<file path="src/rtl/mon_mem_resp_pkg.sv">
// Shared definitions for the monitor memory responder: FSM encoding, target
// select constants and the out-of-range read pattern.
package mon_mem_resp_pkg;

    typedef logic [2:0] state_t;

    localparam state_t S_IDLE = 3'd0;
    localparam state_t S_WR   = 3'd1;
    localparam state_t S_RD   = 3'd2;
    localparam state_t S_RCAP = 3'd3;
    localparam state_t S_DONE = 3'd4;
    localparam state_t S_REL  = 3'd5;

    localparam logic        TGT_IMEM = 1'b1;
    localparam logic [31:0] BAD_DATA = 32'hDEADBEEF;

    // Read-latency counter width; covers RD_LAT = 1..3.
    localparam int unsigned CNT_W = 2;

    // Byte address to RAM word index, dropping the byte offset and wrapping.
    function automatic logic [31:0] word_of(input logic [31:0] adr);
        return adr >> 2;
    endfunction

endpackage

</file>
<file path="src/rtl/mon_rd_lat_cnt.sv">
// RAM read-latency down-counter. zero_c is high on the cycle whose decrement
// brings the count to zero, so the read state lasts exactly RD_LAT cycles.
module mon_rd_lat_cnt
    import mon_mem_resp_pkg::*;
#(
    parameter int unsigned RD_LAT = 1
) (
    input  logic clk,
    input  logic rst_n,
    input  logic load,
    input  logic dec,
    output logic zero_c
);

    logic [CNT_W-1:0] cnt;

    always_ff @(posedge clk or negedge rst_n) begin
        if (!rst_n) begin
            cnt <= '0;
        end else if (load) begin
            cnt <= CNT_W'(RD_LAT);
        end else if (dec && (cnt != '0)) begin
            cnt <= cnt - CNT_W'(1);
        end
    end

    assign zero_c = (cnt <= CNT_W'(1));

endmodule

</file>
<file path="src/rtl/mon_mem_resp.sv">
// Memory-side responder for the UART monitor: waits for the CPU to halt, then
// performs one word read or write on the instruction or data RAM per request.
// Optional address range checking is enabled with MON_RANGE_CHK_EN.
module mon_mem_resp
    import mon_mem_resp_pkg::*;
#(
    parameter int unsigned IWIDTH = 14,
    parameter int unsigned DWIDTH = 14,
    parameter int unsigned RD_LAT = 1
) (
    input  logic              clk,
    input  logic              rst_n,
    input  logic              u_read_req,
    input  logic              u_read_w,
    input  logic [31:0]       u_read_adr,
    output logic              read_valid,
    output logic [31:0]       read_data,
    input  logic              u_write_req,
    input  logic              u_write_w,
    input  logic [31:0]       u_write_adr,
    input  logic [31:0]       u_write_data,
    output logic              write_finish,
`ifdef MON_RANGE_CHK_EN
    output logic              range_err,
`endif
    input  logic              cpu_run,
    output logic              mon_busy,
    output logic [IWIDTH-1:0] imem_adr,
    output logic              imem_we,
    output logic [31:0]       imem_wdata,
    input  logic [31:0]       imem_rdata,
    output logic [DWIDTH-1:0] dmem_adr,
    output logic              dmem_we,
    output logic [31:0]       dmem_wdata,
    input  logic [31:0]       dmem_rdata
);

    state_t      state;
    state_t      state_next;
    logic        grant_wr;
    logic        grant_rd;
    logic        sel_w;
    logic [31:0] sel_adr;
    logic        sel_oor;
    logic        tgt;
    logic        oor;
    logic        lat_zero_c;

    logic              read_valid_d;
    logic [31:0]       read_data_d;
    logic              write_finish_d;
    logic              mon_busy_d;
    logic [IWIDTH-1:0] imem_adr_d;
    logic              imem_we_d;
    logic [31:0]       imem_wdata_d;
    logic [DWIDTH-1:0] dmem_adr_d;
    logic              dmem_we_d;
    logic [31:0]       dmem_wdata_d;

    // Byte offsets (and, without range checking, upper bits) are don't-care.
    logic unused_adr;
    assign unused_adr = ^{u_read_adr, u_write_adr};

    assign sel_w   = grant_wr ? u_write_w   : u_read_w;
    assign sel_adr = grant_wr ? u_write_adr : u_read_adr;

`ifdef MON_RANGE_CHK_EN
    assign sel_oor = (sel_w == TGT_IMEM) ? ((sel_adr >> (IWIDTH + 2)) != 32'd0)
                                         : ((sel_adr >> (DWIDTH + 2)) != 32'd0);
`else
    assign sel_oor = 1'b0;
`endif

    mon_rd_lat_cnt #(
        .RD_LAT (RD_LAT)
    ) u_lat (
        .clk    (clk),
        .rst_n  (rst_n),
        .load   (grant_rd),
        .dec    (state == S_RD),
        .zero_c (lat_zero_c)
    );

    // State register
    always_ff @(posedge clk or negedge rst_n) begin
        if (!rst_n) begin
            state <= S_IDLE;
        end else begin
            state <= state_next;
        end
    end

    // Next state; a write wins over a simultaneous read
    always_comb begin
        state_next = state;
        grant_wr   = 1'b0;
        grant_rd   = 1'b0;
        case (state)
            S_IDLE: begin
                if (!cpu_run) begin
                    if (u_write_req) begin
                        grant_wr   = 1'b1;
                        state_next = S_WR;
                    end else if (u_read_req) begin
                        grant_rd   = 1'b1;
                        state_next = S_RD;
                    end
                end
            end
            S_WR:   state_next = S_DONE;
            S_RD:   if (lat_zero_c) state_next = S_RCAP;
            S_RCAP: state_next = S_DONE;
            S_DONE: state_next = S_REL;
            S_REL:  if (!u_write_req && !u_read_req) state_next = S_IDLE;
            default: state_next = S_IDLE;
        endcase
    end

    // Output next values, registered below
    always_comb begin
        imem_adr_d     = imem_adr;
        dmem_adr_d     = dmem_adr;
        imem_wdata_d   = imem_wdata;
        dmem_wdata_d   = dmem_wdata;
        imem_we_d      = 1'b0;
        dmem_we_d      = 1'b0;
        read_data_d    = read_data;
        read_valid_d   = (state == S_RCAP);
        write_finish_d = (state == S_WR);
        mon_busy_d     = (state_next != S_IDLE);

        if (grant_wr || grant_rd) begin
            if (sel_w == TGT_IMEM) begin
                imem_adr_d = IWIDTH'(word_of(sel_adr));
            end else begin
                dmem_adr_d = DWIDTH'(word_of(sel_adr));
            end
        end

        if (grant_wr) begin
            if (sel_w == TGT_IMEM) begin
                imem_wdata_d = u_write_data;
                imem_we_d    = !sel_oor;
            end else begin
                dmem_wdata_d = u_write_data;
                dmem_we_d    = !sel_oor;
            end
        end

        if (state == S_RCAP) begin
            if (oor) begin
                read_data_d = BAD_DATA;
            end else begin
                read_data_d = (tgt == TGT_IMEM) ? imem_rdata : dmem_rdata;
            end
        end
    end

    // Output and per-access registers
    always_ff @(posedge clk or negedge rst_n) begin
        if (!rst_n) begin
            tgt          <= 1'b0;
            oor          <= 1'b0;
            read_valid   <= 1'b0;
            read_data    <= '0;
            write_finish <= 1'b0;
            mon_busy     <= 1'b0;
            imem_adr     <= '0;
            imem_we      <= 1'b0;
            imem_wdata   <= '0;
            dmem_adr     <= '0;
            dmem_we      <= 1'b0;
            dmem_wdata   <= '0;
        end else begin
            if (grant_wr || grant_rd) begin
                tgt <= sel_w;
                oor <= sel_oor;
            end
            read_valid   <= read_valid_d;
            read_data    <= read_data_d;
            write_finish <= write_finish_d;
            mon_busy     <= mon_busy_d;
            imem_adr     <= imem_adr_d;
            imem_we      <= imem_we_d;
            imem_wdata   <= imem_wdata_d;
            dmem_adr     <= dmem_adr_d;
            dmem_we      <= dmem_we_d;
            dmem_wdata   <= dmem_wdata_d;
        end
    end

`ifdef MON_RANGE_CHK_EN
    // Sticky out-of-range flag
    always_ff @(posedge clk or negedge rst_n) begin
        if (!rst_n) begin
            range_err <= 1'b0;
        end else if ((grant_wr || grant_rd) && sel_oor) begin
            range_err <= 1'b1;
        end
    end
`endif

endmodule

</file>
<file path="config.mk">
export PLATFORM = ihp-sg13g2
export DESIGN_NAME = mon_mem_resp
export DESIGN_NICKNAME = d
export VERILOG_FILES = /design/src/rtl/mon_mem_resp_pkg.sv /design/src/rtl/mon_rd_lat_cnt.sv /design/src/rtl/mon_mem_resp.sv
export SDC_FILE = /design/constraint.sdc
export NUM_CORES = 1
export LEC_CHECK = 0
export ABC_CLOCK_PERIOD_IN_PS = 1470
export BUFFER_PORTS_ARGS = -buffer_cell sg13g2_buf_4
export CORE_ASPECT_RATIO = 1.25
export CORE_MARGIN = 20
export CORE_UTILIZATION = 48
export DETAILED_ROUTE_END_ITERATION = 7
export MAX_ROUTING_LAYER = Metal4
export PLACE_DENSITY = 0.9
export SETUP_SLACK_MARGIN = 0.2
export SLEW_MARGIN = 15
export SYNTH_ARGS = -nofsm -noshare
export SYNTH_HDL_FRONTEND = slang
export SYNTH_SLANG_ARGS = --single-unit
</file>
<file path="constraint.sdc">
create_clock -name clk -period 1.47 [get_ports clk]
set_input_delay 0.294 -clock clk [delete_from_list [all_inputs] [get_ports clk]]
set_output_delay 0.294 -clock clk [all_outputs]
set_load 0.01 [all_outputs]
</file>
# Word level (Yosys, flattened, before mapping)

Cells that the tools add are included.
Widths: inputs -> output; s select.

$add $sub $neg: 1
$lt $le $gt $ge: 1
Equal/unequal tests: 5
Mux-type cells: 22
Bitwise gates (word level): 1
Reduce and logical (&&, ||, !) cells: 14

Operators by type and width:

| cell                | count |
|---|---|
| $mux 32             | 1 |
| $mux 16             | 1 |
| $mux 3              | 5 |
| $pmux 3 s5          | 1 |
| $mux 1              | 12 |
| $reduce_and 2->1    | 4 |
| $eq 3x2->1 const B  | 2 |
| $eq 3x3->1 const B  | 2 |
| $mux 2              | 2 |
| $reduce_bool 2->1   | 2 |
| $eq 3x1->1 const B  | 1 |
| $logic_not 3->1     | 1 |
| $reduce_bool 3->1   | 1 |
| $le 2x1->1 const B  | 1 |
| $logic_and 1x1->1   | 2 |
| $logic_not 1->1     | 2 |
| $reduce_or 2->1     | 1 |
| $sub 2x1->2 const B | 1 |
| $logic_or 1x1->1    | 1 |
| $not 1->1           | 1 |

Register bits: 135
Bits of input ports: 167
Output and inout port bits: 129
Word-level logic and storage cells: 57

# Longest topological paths before layout

Gate-level depths: netlist (run 1).

Word-level depth: 6
Depth in mapped cells: 8
Depth with buffers taken out: 4

# Modules after synthesis

Synthesis (run 1) repeated with hierarchy kept, for this count alone.

Cells, all modules: 441
Area, all modules: 10,585.1 um2

By module, submodules not included:

| module         | times used | cells an instance | area an instance (um2) | sequential area each (um2) |
|---|---|---|---|---|
| mon_mem_resp   | 1          | 433               | 10,421.8               | 6,515.5 |
| mon_rd_lat_cnt | 1          | 8                 | 163.3                  | 98.0 |

# Least setup slack after synthesis (run 1)

Ideal clock, no wire load.

Kind: input to register
From: in cpu_run
To: reg imem_adr[10]
Arrival: 1.069 ns
Slack: 0.279 ns
Stages: 7
Buffers on the path: 3
Cell sequence: or3_1 -> or3_1 -> buf_4 -> o21ai_1 -> buf_8 -> buf_16 -> mux2_1

Word-level cells in the longest chain between the ends: 4
Elaborated cells on any way between the ends: 8
Classes of those cells: mux (6); reduce/logical (2)

RTL lines:

| item                                       | line                                    | RTL |
|---|---|---|
| from (decl)                                | mon_mem_resp.sv:26                      | `input logic cpu_run,` |
| $mux 1                                     | mon_mem_resp.sv:100                     | `if (!cpu_run) begin` |
| $mux 1                                     | mon_mem_resp.sv:98                      | `case (state)` |
| $mux 1 or $logic_or 1x1->1 (tied branches) | mon_mem_resp.sv:64, mon_mem_resp.sv:132 |  |
| $reduce_and 2->1 (no source line)          | --                                      |  |
| to (signal assigned)                       | mon_mem_resp.sv:183                     | `imem_adr <= imem_adr_d;` |
| to (decl)                                  | mon_mem_resp.sv:28                      | `output logic [IWIDTH-1:0] imem_adr,` |

Parallel ways exist; a longest one is shown, timed or not.
A chain may end at the register's enable or synchronous reset.

# Worst setup path after layout (run 1)

From: reg state[2]
To: reg imem_wdata[0]

Word-level cells in the longest chain between the ends: 4

RTL lines:

| item                                  | line                | RTL |
|---|---|---|
| from (decl)                           | mon_mem_resp.sv:38  | `state_t state;` |
| from (signal assigned)                | mon_mem_resp.sv:89  | `state <= state_next;` |
| $logic_not 3->1 (*)                   | mon_mem_resp.sv:98  |  |
| $mux 1 (*)                            | mon_mem_resp.sv:98  |  |
| $mux 1                                | mon_mem_resp.sv:64  | `assign sel_w = grant_wr ? u_write_w : u_read_w;` |
| $reduce_and 2->1 (no source line) (*) | --                  |  |
| to (signal assigned)                  | mon_mem_resp.sv:185 | `imem_wdata <= imem_wdata_d;` |
| to (decl)                             | mon_mem_resp.sv:30  | `output logic [31:0] imem_wdata,` |

Mark *: on every way between the ends. The rest lies on a longest branch, timed or not.

==> results of run 1 <==
## where the power goes
| group | switching (mW) | internal, mW | total [mW] |
|---|---|---|---|
| sequential | 0.665 | 7.15 | 7.82 |
| combinational | 1.61 | 2.43 | 4.04 |
| clock | 1.30 | 3.23 | 4.53 |
## area by class of cell
class	instances	share of cell area, %
clock buffers	49	9.445
clock inverters	7	0.2393
inverters	6	0.2051
multi-input cells	268	21.15
flip-flops and latches	135	41.53
repair buffers	330	27.44
## worst reg2reg max path: cells and delay by family (launching register included)
family,cells,stage delay (ns)
mux,1,0.18
buf+inv,2,0.34
flops,1,0.23
simple gates,2,0.37
## worst max-delay path by stage
stage	start	end	cells after the start
after floorplan	cpu_run	imem_adr[10]	7
after global placement	cpu_run	dmem_wdata[4]	6
after detailed placement	cpu_run	dmem_wdata[26]	6
after CTS	state[2]	dmem_wdata[13]	5
after global routing	state[1]	imem_wdata[30]	5
final	state[2]	imem_wdata[0]	5
## flip-flops by register name, summed over array words and instances, names as in the netlist
register	cells
dmem_adr	14
dmem_wdata	32
dmem_we	1
imem_adr	14
imem_wdata	32
imem_we	1
mon_busy	1
read_data	32
read_valid	1
state	3
tgt	1
u_lat.cnt	2
write_finish	1
## placed cells by master, fill, tap and decap left out, types with 2 or more instances in the layout
cell type	instances
buf_4	266
dfrbpq_1	135
mux2_1	106
buf_1	56
nor2b_1	35
nand2_1	35
a21oi_1	35
o21ai_1	35
buf_8	35
buf_16	16
inv_1	13
buf_2	6
nor2_1	4
and2_1	3
or3_1	3
nor3_1	2
or2_1	2
nand2b_1	2
## repair_timing
| item | CTS | global route |
|---|---|---|
| endpoints found under the setup margin | 12 | 53 |
| resized for setup | 1 | 7 |
| setup buffers | 0 | 3 |
| pin swaps | 0 | 1 |
## cell families (layout without fill, tap and decap cells)
family,count (synthesis),after routing
buf+inv,35,392
flops,135,135
simple gates,90,90
compound gates,72,72
mux,106,106
## metal layers
layer | vias to the layer above | global-route usage [%]
Metal1 | 2336 | -
Metal2 | 2140 | 27.99
Metal4 | 0 | 0.1923
Metal3 | 78 | 12.94
Metal5 | - | -
==> flow_summary.json, run 1 <==
{
  "dp_slack_ns": 0.08514,
  "ys_warn_count": 1,
  "fin_crit_sh_pct": 83.55,
  "dieArea_um2": 34970,
  "post-route-util_pct": 76.55,
  "failed_checks": "fanout limit",
  "pwr_density_cell_nw_per_um2": 1029,
  "placed_cell_area_um2": 14320,
  "cts_sinks": 135,
  "cts.hold.buffers_added": 0,
  "nNetsFinal": 957,
  "drtPass1Iterations": 4,
  "cts_root_buffer": "buf_8",
  "hpwlAfterDp_mm": 21.16,
  "synth_seq_cells": 135,
  "grt_pass1_vias": 4747,
  "crit_family": "simple AND/OR/NAND/NOR gates",
  "finalNonFillerCells": 795,
  "tightestPinTransition_ns": 0.2512,
  "drive_gt1_share_pct": 41.13,
  "gr-usage-all-layers_pct": 13.64,
  "startpoint_type": "flip-flop",
  "die-width_um": 171.3,
  "synth.top_cells.by_count": "dfrbpq_1, mux2_1, nand2_1",
  "yosysTopAreaCell": "dfrbpq_1",
  "finalSetupTns_ns": 0,
  "hold_slack_ns": 0.1280,
  "min_period_ns": 1.228,
  "cts_made_buffers": 49,
  "holdPathEnd": "dmem_wdata[20]",
  "critPathKind": "flip-flop to flip-flop",
  "io_buffers": 259,
  "cts_max_level": 5,
  "antenna_cells": 0,
  "ff_latch_area_um2": 6613,
  "synth_ff_type": "dfrbpq_1",
  "synth_compound_area_share_pct": 6.401,
  "routed_via_density": 5.728,
  "grt_start_max_net_pins": 17,
  "cp.required_ns": 1.71,
  "syn2layout_area_growth_pct": 53.93,
  "vias": 4554,
  "critical_path.max_fanout": 7,
  "synth_cell_types": 23,
  "grt_pass1_wl_mm": 37.76,
  "overflow": 0,
  "synth_comb_area_leader": "multiplexers",
  "end_kind": "flip-flop",
  "metal2_length_mm": 15.85,
  "clock_latency_ns": 0.36,
  "ff2ff_setup_slack_ns": 0.24,
  "synth_area_um2": 10350,
  "ys_top_cells_by_area": "dfrbpq_1, mux2_1, a21oi_1",
  "finalPower_mw": 16.39,
  "yosysTopAreaCellShare_pct": 63.92,
  "hp-start": "u_write_data[20]",
  "maxCapViolCount": 0,
  "hold_path.class": "input port to flip-flop",
  "synth_cells": 438,
  "antenna_found_initial": 0,
  "slew_headroom_pct": 89.98,
  "drv_fanout": 1,
  "taps": 0,
  "cp_data_arrival_time_ns": 1.47,
  "synthSimpleGateAreaFrac_pct": 7.524,
  "r2r_end": "imem_wdata[0]",
  "dr_wl_metal3_mm": 9.753,
  "coreArea_um2": 20800,
  "slew_viol_final": 0,
  "ir_drop_v": 0.03205,
  "cpPeakStageDelay_ns": 0.23,
  "fill_cells": 722,
  "syn_avg_cell_area_um2": 23.62,
  "io_pins": 296,
  "yosysSeqAreaShare_pct": 63.92,
  "setup_viol": 0,
  "routed.top_layer": "Metal4",
  "synth-xor-area-share_pct": 0,
  "fmax_mhz": 814.2,
  "finalClockSkew_ns": 0.006804,
  "synth.most_common_cell": "dfrbpq_1",
  "gp_congestion": 0.7323,
  "final.setup.worst_slack_ns": 0.2417,
  "power_leakage_nw": 499.1,
  "crit_chain": "or3_1 -> or3_1 -> buf_1 -> buf_1 -> mux2_1",
  "crit_buf_inv": 2,
  "hold_viol_final": 0,
  "cts_tree": "built",
  "die_height_um": 204.1,
  "finalInstanceArea_um2": 15930,
  "cp_slowest_cell": "dfrbpq_1",
  "start_util_pct": 49.73,
  "drcViolationCount": 0,
  "metal4_length_um": 715,
  "reg2regPathDepth": 5,
  "multi_input_area_um2": 3368,
  "wl_mm": 26.32,
  "status": "complete, but fails checks",
  "rsz0062_at_grt": "yes",
  "reg2reg_from": "state[2]",
  "first_iter_violations": 224,
  "hold_depth": 2,
  "muxShareOfSynthArea_pct": 18.59,
  "cts_max_path_buffers": 3,
  "synthesis.nets": 605,
  "place_inst": 736,
  "clk_pin_slew_worst_paths_ns": 0.03,
  "ant_nets": 0,
  "rows": 42,
  "wl_per_cell_um": 33.11
}
Note: power is estimated with default switching activity, not from simulation.
==> run 2, diff against run 1 <==
--- a/config.mk
+++ b/config.mk
@@ -5,14 +5,14 @@
 export SDC_FILE = /design/constraint.sdc
 export NUM_CORES = 1
 export LEC_CHECK = 0
-export ABC_CLOCK_PERIOD_IN_PS = 1470
+export ABC_CLOCK_PERIOD_IN_PS = 1000
 export BUFFER_PORTS_ARGS = -buffer_cell sg13g2_buf_4
 export CORE_ASPECT_RATIO = 1.25
 export CORE_MARGIN = 20
-export CORE_UTILIZATION = 48
+export CORE_UTILIZATION = 43
 export DETAILED_ROUTE_END_ITERATION = 7
 export MAX_ROUTING_LAYER = Metal4
-export PLACE_DENSITY = 0.9
+export PLACE_DENSITY = 0.86
 export SETUP_SLACK_MARGIN = 0.2
 export SLEW_MARGIN = 15
 export SYNTH_ARGS = -nofsm -noshare
==> constraint.sdc (replaced) <==
create_clock -name clk -period 1 [get_ports clk]
set_input_delay 0.2 -clock clk [delete_from_list [all_inputs] [get_ports clk]]
set_output_delay 0.2 -clock clk [all_outputs]
set_load 0.01 [all_outputs]
==> run 2 against run 1 <==
Effect of this change:
- the run ends with fanout limit, setup timing unresolved
- die area rose by 9.1%
- worst setup slack got worse by 0.43 ns
- critical path depth did not move
- via count rose by 13%
- total power rose by 74%
- final area rose by 20%
- non-clock buffer count rose by 139
- final cell count rose by 17%
- clock-buffer cell count did not move
- combinational power rose by 130%
- routed wire length rose by 17%
- highest routed layer unchanged
==> flow_summary.json, run 2 (synthesis gave the netlist of run 1 again) <==
{
  "reg_top3": "dmem_wdata x32, imem_wdata x32, read_data x32",
  "status": "complete, but fails checks",
  "cp.required_ns": 1.23,
  "first_iter_violations": 267,
  "dieArea_um2": 38150,
  "antenna_found_initial": 0,
  "cts_tree": "built",
  "placed_cell_area_um2": 14730,
  "drtPass1Iterations": 4,
  "syn2layout_area_growth_pct": 85.23,
  "die_height_um": 213.4,
  "end_kind": "flip-flop",
  "grt_pass1_wl_mm": 43.58,
  "maxCapViolCount": 0,
  "reg2reg_from": "state[0]",
  "fill_cells": 701,
  "failed_checks": "fanout limit, setup timing",
  "final_common_cell": "buf_8",
  "nNetsFinal": 1096,
  "finalPower_mw": 28.47,
  "hpwlAfterDp_mm": 20.70,
  "crit_start": "state[0]",
  "slew_headroom_pct": 91.05,
  "setup_viol": 109,
  "drv_fanout": 1,
  "ant_nets": 0,
  "cp_data_arrival_time_ns": 1.42,
  "critical_path.max_fanout": 8,
  "hold_viol_final": 0,
  "fmax_mhz": 839.5,
  "drcViolationCount": 0,
  "clk_pin_slew_worst_paths_ns": 0.02,
  "slew_viol_final": 0,
  "die-width_um": 178.7,
  "rows": 45,
  "final_cell_mix": "buf_8, buf_1, buf_4",
  "ir_drop_v": 0.03460,
  "grt_start_max_net_pins": 17,
  "finalClockSkew_ns": 0.005482,
  "finalInstanceArea_um2": 19160,
  "rsz0062_at_grt": "yes",
  "wl_mm": 30.76,
  "vias": 5158,
  "cts.hold.buffers_added": 0,
  "io_pins": 296,
  "io_buffers": 259,
  "fin_crit_sh_pct": 119.1,
  "reg2regPathDepth": 5,
  "start_util_pct": 44.00,
  "cts_max_path_buffers": 3,
  "min_period_ns": 1.191,
  "overflow": 0,
  "pwr_density_cell_nw_per_um2": 1485,
  "wl_per_cell_um": 32.94,
  "critPathKind": "flip-flop to flip-flop",
  "cts_sinks": 135,
  "coreArea_um2": 23510,
  "tightestPinTransition_ns": 0.2244,
  "drive_gt1_share_pct": 54.50,
  "clock_latency_ns": 0.36,
  "cts_max_level": 5,
  "power_leakage_nw": 555.8,
  "cts_root_buffer": "buf_8",
  "gp_congestion": 0.7519,
  "ff2ff_setup_slack_ns": -0.19,
  "final.setup.worst_slack_ns": -0.1911,
  "routed_via_density": 5.522,
  "antenna_cells": 0,
  "startpoint_type": "flip-flop",
  "r2r_end": "imem_adr[4]",
  "hold_path.class": "input port to flip-flop",
  "taps": 0,
  "gr-usage-all-layers_pct": 14.39,
  "grt_pass1_vias": 5396,
  "cts_made_buffers": 49,
  "crit_end": "imem_adr[4]"
}
-- run 2: worst min path at each step --
stage,start,endpoint,slack [ns],cells past startpoint
final,u_write_data[2],imem_wdata[2],0.04,2
after CTS,u_write_data[10],imem_wdata[10],0.01,2
after global routing,u_write_data[6],dmem_wdata[6],0.005,2
after floorplan,u_lat.cnt[1],u_lat.cnt[1],0.27,2
after global placement,read_data[10],read_data[10],0.28,2
after detailed placement,read_data[15],read_data[15],0.28,2
-- run 2: critical path, stage by stage (launching register included) --
cell and delay [ns]:
dfrbpq_2 0.19, nor4_2 0.20, nand2_2 0.11, o21ai_1 0.19, buf_4 0.19, mux2_1 0.19
-- run 2: per-layer routing --
layer   wire (um)  vias to the layer above  track usage, %
Metal5          0                        -               -
Metal3      12210                      122           14.81
Metal4        942                        0          0.2242
Metal1          -                     2616               -
Metal2      17610                     2420           28.03
-- run 2: report_power, final --
group	switching, mW	internal [mW]	total [mW]
clock	1.97	4.75	6.73
sequential	1.32	11.0	12.3
combinational	3.01	6.45	9.46
-- run 2: area by class of cell --
type,count,area [um2],area share [%]
repair buffers,469,7327,38.23
flip-flops and latches,135,6849,35.74
inverters,6,38.10,0.1988
clock inverters,7,38.10,0.1988
clock buffers,49,1504,7.849
multi-input cells,268,3407,17.78
-- run 2: per-stage QoR --
| step | utilization, % | hold slack (ns) | setup slack (ns) | instances | TNS, ns |
|---|---|---|---|---|---|
| after floorplan | - | 0.2672 | -0.1428 | 438 | -2.882 |
| after detailed placement | 62.66 | 0.2795 | -0.1910 | 749 | -11.42 |
| final | 81.50 | 0.03842 | -0.1911 | 934 | -11.05 |
| after global placement | 62.66 | 0.2772 | -0.1516 | 749 | -8.513 |
| after global routing | 81.50 | 0.005053 | -0.2556 | 934 | -14.68 |
| after CTS | 79.37 | 0.01497 | -0.1040 | 885 | -5.647 |
-- run 2: repair_timing --
action	in CTS	in global routing
pin swaps	13	14
setup buffers	80	49
setup endpoints to repair	261	261
gates cloned	0	0
endpoints found under the hold margin	0	0
resized for setup	295	21
==> run 3, diff against run 2 <==
--- a/config.mk
+++ b/config.mk
@@ -6,7 +6,7 @@
 export NUM_CORES = 1
 export LEC_CHECK = 0
 export ABC_CLOCK_PERIOD_IN_PS = 1000
-export BUFFER_PORTS_ARGS = -buffer_cell sg13g2_buf_4
+export BUFFER_PORTS_ARGS = -buffer_cell sg13g2_buf_1
 export CORE_ASPECT_RATIO = 1.25
 export CORE_MARGIN = 20
 export CORE_UTILIZATION = 43
==> run 3 against run 2 <==
Effect of this change:
- the flow still finishes with violations (fanout limit, setup timing)
- die area stayed put
- routed wire length fell by 2.6%
- sequential share of layout area is 3.2 points higher
- critical endpoint is now dmem_wdata[6]
- register-to-register slack better by 0.05 ns
==> flow_summary.json, run 3 (synthesis gave the netlist of run 1 again) <==
{
  "status": "complete, but fails checks",
  "failed_checks": "fanout limit, setup timing",
  "rows": 45,
  "hold_depth": 2,
  "grt_pass1_vias": 5265,
  "io_pins": 296,
  "vias": 5371,
  "drive_gt1_share_pct": 31.81,
  "cts_max_level": 5,
  "fmax_mhz": 876.6,
  "clock_latency_ns": 0.37,
  "critPathKind": "flip-flop to flip-flop",
  "tightestPinTransition_ns": 0.2195,
  "wl_mm": 29.97,
  "io_buffers": 259,
  "ff_latch_area_um2": 6726,
  "metal4_length_mm": 1.152,
  "wl_per_cell_um": 31.06,
  "grt_pass1_wl_mm": 39.72,
  "finalPower_mw": 26.15,
  "final.setup.worst_slack_ns": -0.1407,
  "pwr_density_cell_nw_per_um2": 1512,
  "rsz0062_at_grt": "yes",
  "gr-usage-all-layers_pct": 12.99,
  "dr_wl_metal3_mm": 12.10,
  "syn2layout_area_growth_pct": 67.13,
  "cts_root_buffer": "buf_8",
  "die_height_um": 213.4,
  "finalClockSkew_ns": 0.01388,
  "cts_max_path_buffers": 3,
  "reg_top3": "dmem_wdata x32, imem_wdata x32, read_data x32",
  "die-width_um": 178.7,
  "slew_headroom_pct": 91.24,
  "final_common_cell": "buf_1",
  "dieArea_um2": 38150,
  "cts_tree": "built",
  "cts_sinks": 135,
  "gp_congestion": 0.7356,
  "ant_nets": 0,
  "grt_start_max_net_pins": 17,
  "taps": 0,
  "hpwlAfterDp_mm": 18.94,
  "power_leakage_nw": 598.6,
  "cp.required_ns": 1.24,
  "routed_via_density": 5.566,
  "drtPass1Iterations": 4,
  "overflow": 0,
  "critical_path.max_fanout": 8,
  "ir_drop_v": 0.02314,
  "drv_fanout": 1,
  "first_iter_violations": 299,
  "metal2_length_mm": 16.72,
  "cts_made_buffers": 49,
  "fill_cells": 882,
  "finalNonFillerCells": 965,
  "place_inst": 755,
  "fin_crit_sh_pct": 114.1,
  "slew_viol_final": 0,
  "startpoint_type": "flip-flop",
  "maxCapViolCount": 0,
  "cp_data_arrival_time_ns": 1.39,
  "end_kind": "flip-flop",
  "setup_viol": 114,
  "start_util_pct": 44.00,
  "antenna_found_initial": 0,
  "nNetsFinal": 1127,
  "multi_input_area_um2": 3411,
  "antenna_cells": 0,
  "min_period_ns": 1.141,
  "final_cell_mix": "buf_1, buf_8, mux2_1",
  "coreArea_um2": 23510,
  "hold_path.class": "input port to flip-flop",
  "hold_viol_final": 0,
  "clk_pin_slew_worst_paths_ns": 0.03,
  "drcViolationCount": 0,
  "reg2regPathDepth": 6
}
==> run 3: cell types whose count changed in the layout (fill, tap and decap cells not counted), sizes merged <==
cell	change
dlygate4sd3	+3
buf	+28
==> run 3: what timing repair did <==
item | CTS | global route
pin swaps | 32 | 4
resized for setup | 219 | 89
hold buffers | 0 | 3
setup endpoints to repair | 261 | 263
gates cloned | 0 | 0
endpoints found under the hold margin | 0 | 5
setup buffers | 112 | 39
==> run 3: per-layer routing <==
metal   up-vias  GRT usage (%)  part of all wire (%)
Metal5        -              -                     0
Metal4        0        0.04721                   3.8
Metal3      157          13.79                    40
Metal2     2528          24.93                    56
Metal1     2686              -                     -
==> run 3: where the power goes <==
| group | internal (mW) | switching (mW) | total (mW) |
|---|---|---|---|
| clock network | 4.76 | 1.99 | 6.74 |
| logic | 4.64 | 2.98 | 7.61 |
| registers | 10.7 | 1.06 | 11.8 |
| total | 20.1 | 6.03 | 26.1 |
==> run 3: metrics by stage <==
stage                     hold slack [ns]  setup WS, ns  setup TNS [ns]  util, %  cell area (um2)
final                             0.03465       -0.1407          -9.177    73.53            17290
after global routing            -0.006134       -0.1701          -11.94    73.53            17290
after CTS                         0.01524      -0.07265          -4.671    68.87            16200
after detailed placement           0.2752       -0.2327          -13.20    54.70            12860
after global placement             0.2701       -0.2209          -12.63    54.70            12860
after floorplan                    0.2672       -0.1428          -2.882        -            10540
==> run 3: cell type report <==
class,count,share of cell area (%)
Timing Repair Buffer,500,32.24
Clock buffer,49,8.699
Inverter,6,0.2204
Clock inverter,7,0.2204
Sequential cell,135,38.90
Multi-Input combinational cell,268,19.73
==> run 3: final timing paths <==
check	from	end	slack, ns
setup / recovery	state[2]	dmem_wdata[6]	-0.14
max in group asynchronous	rst_n	read_data[8]	0.53
hold reg to reg	read_data[11]	read_data[11]	0.31
hold / removal	u_write_data[11]	dmem_wdata[11]	0.03
setup reg to reg	state[2]	dmem_wdata[6]	-0.14
min in group asynchronous	rst_n	imem_wdata[23]	0.20
==> run 3: worst max-delay path: stages (launching register included) <==
cell and delay, ns:
dfrbpq_2 0.19, or3_1 0.18, buf_1 0.09, nor3_2 0.14, buf_8 0.16, buf_16 0.10
mux2_1 0.17
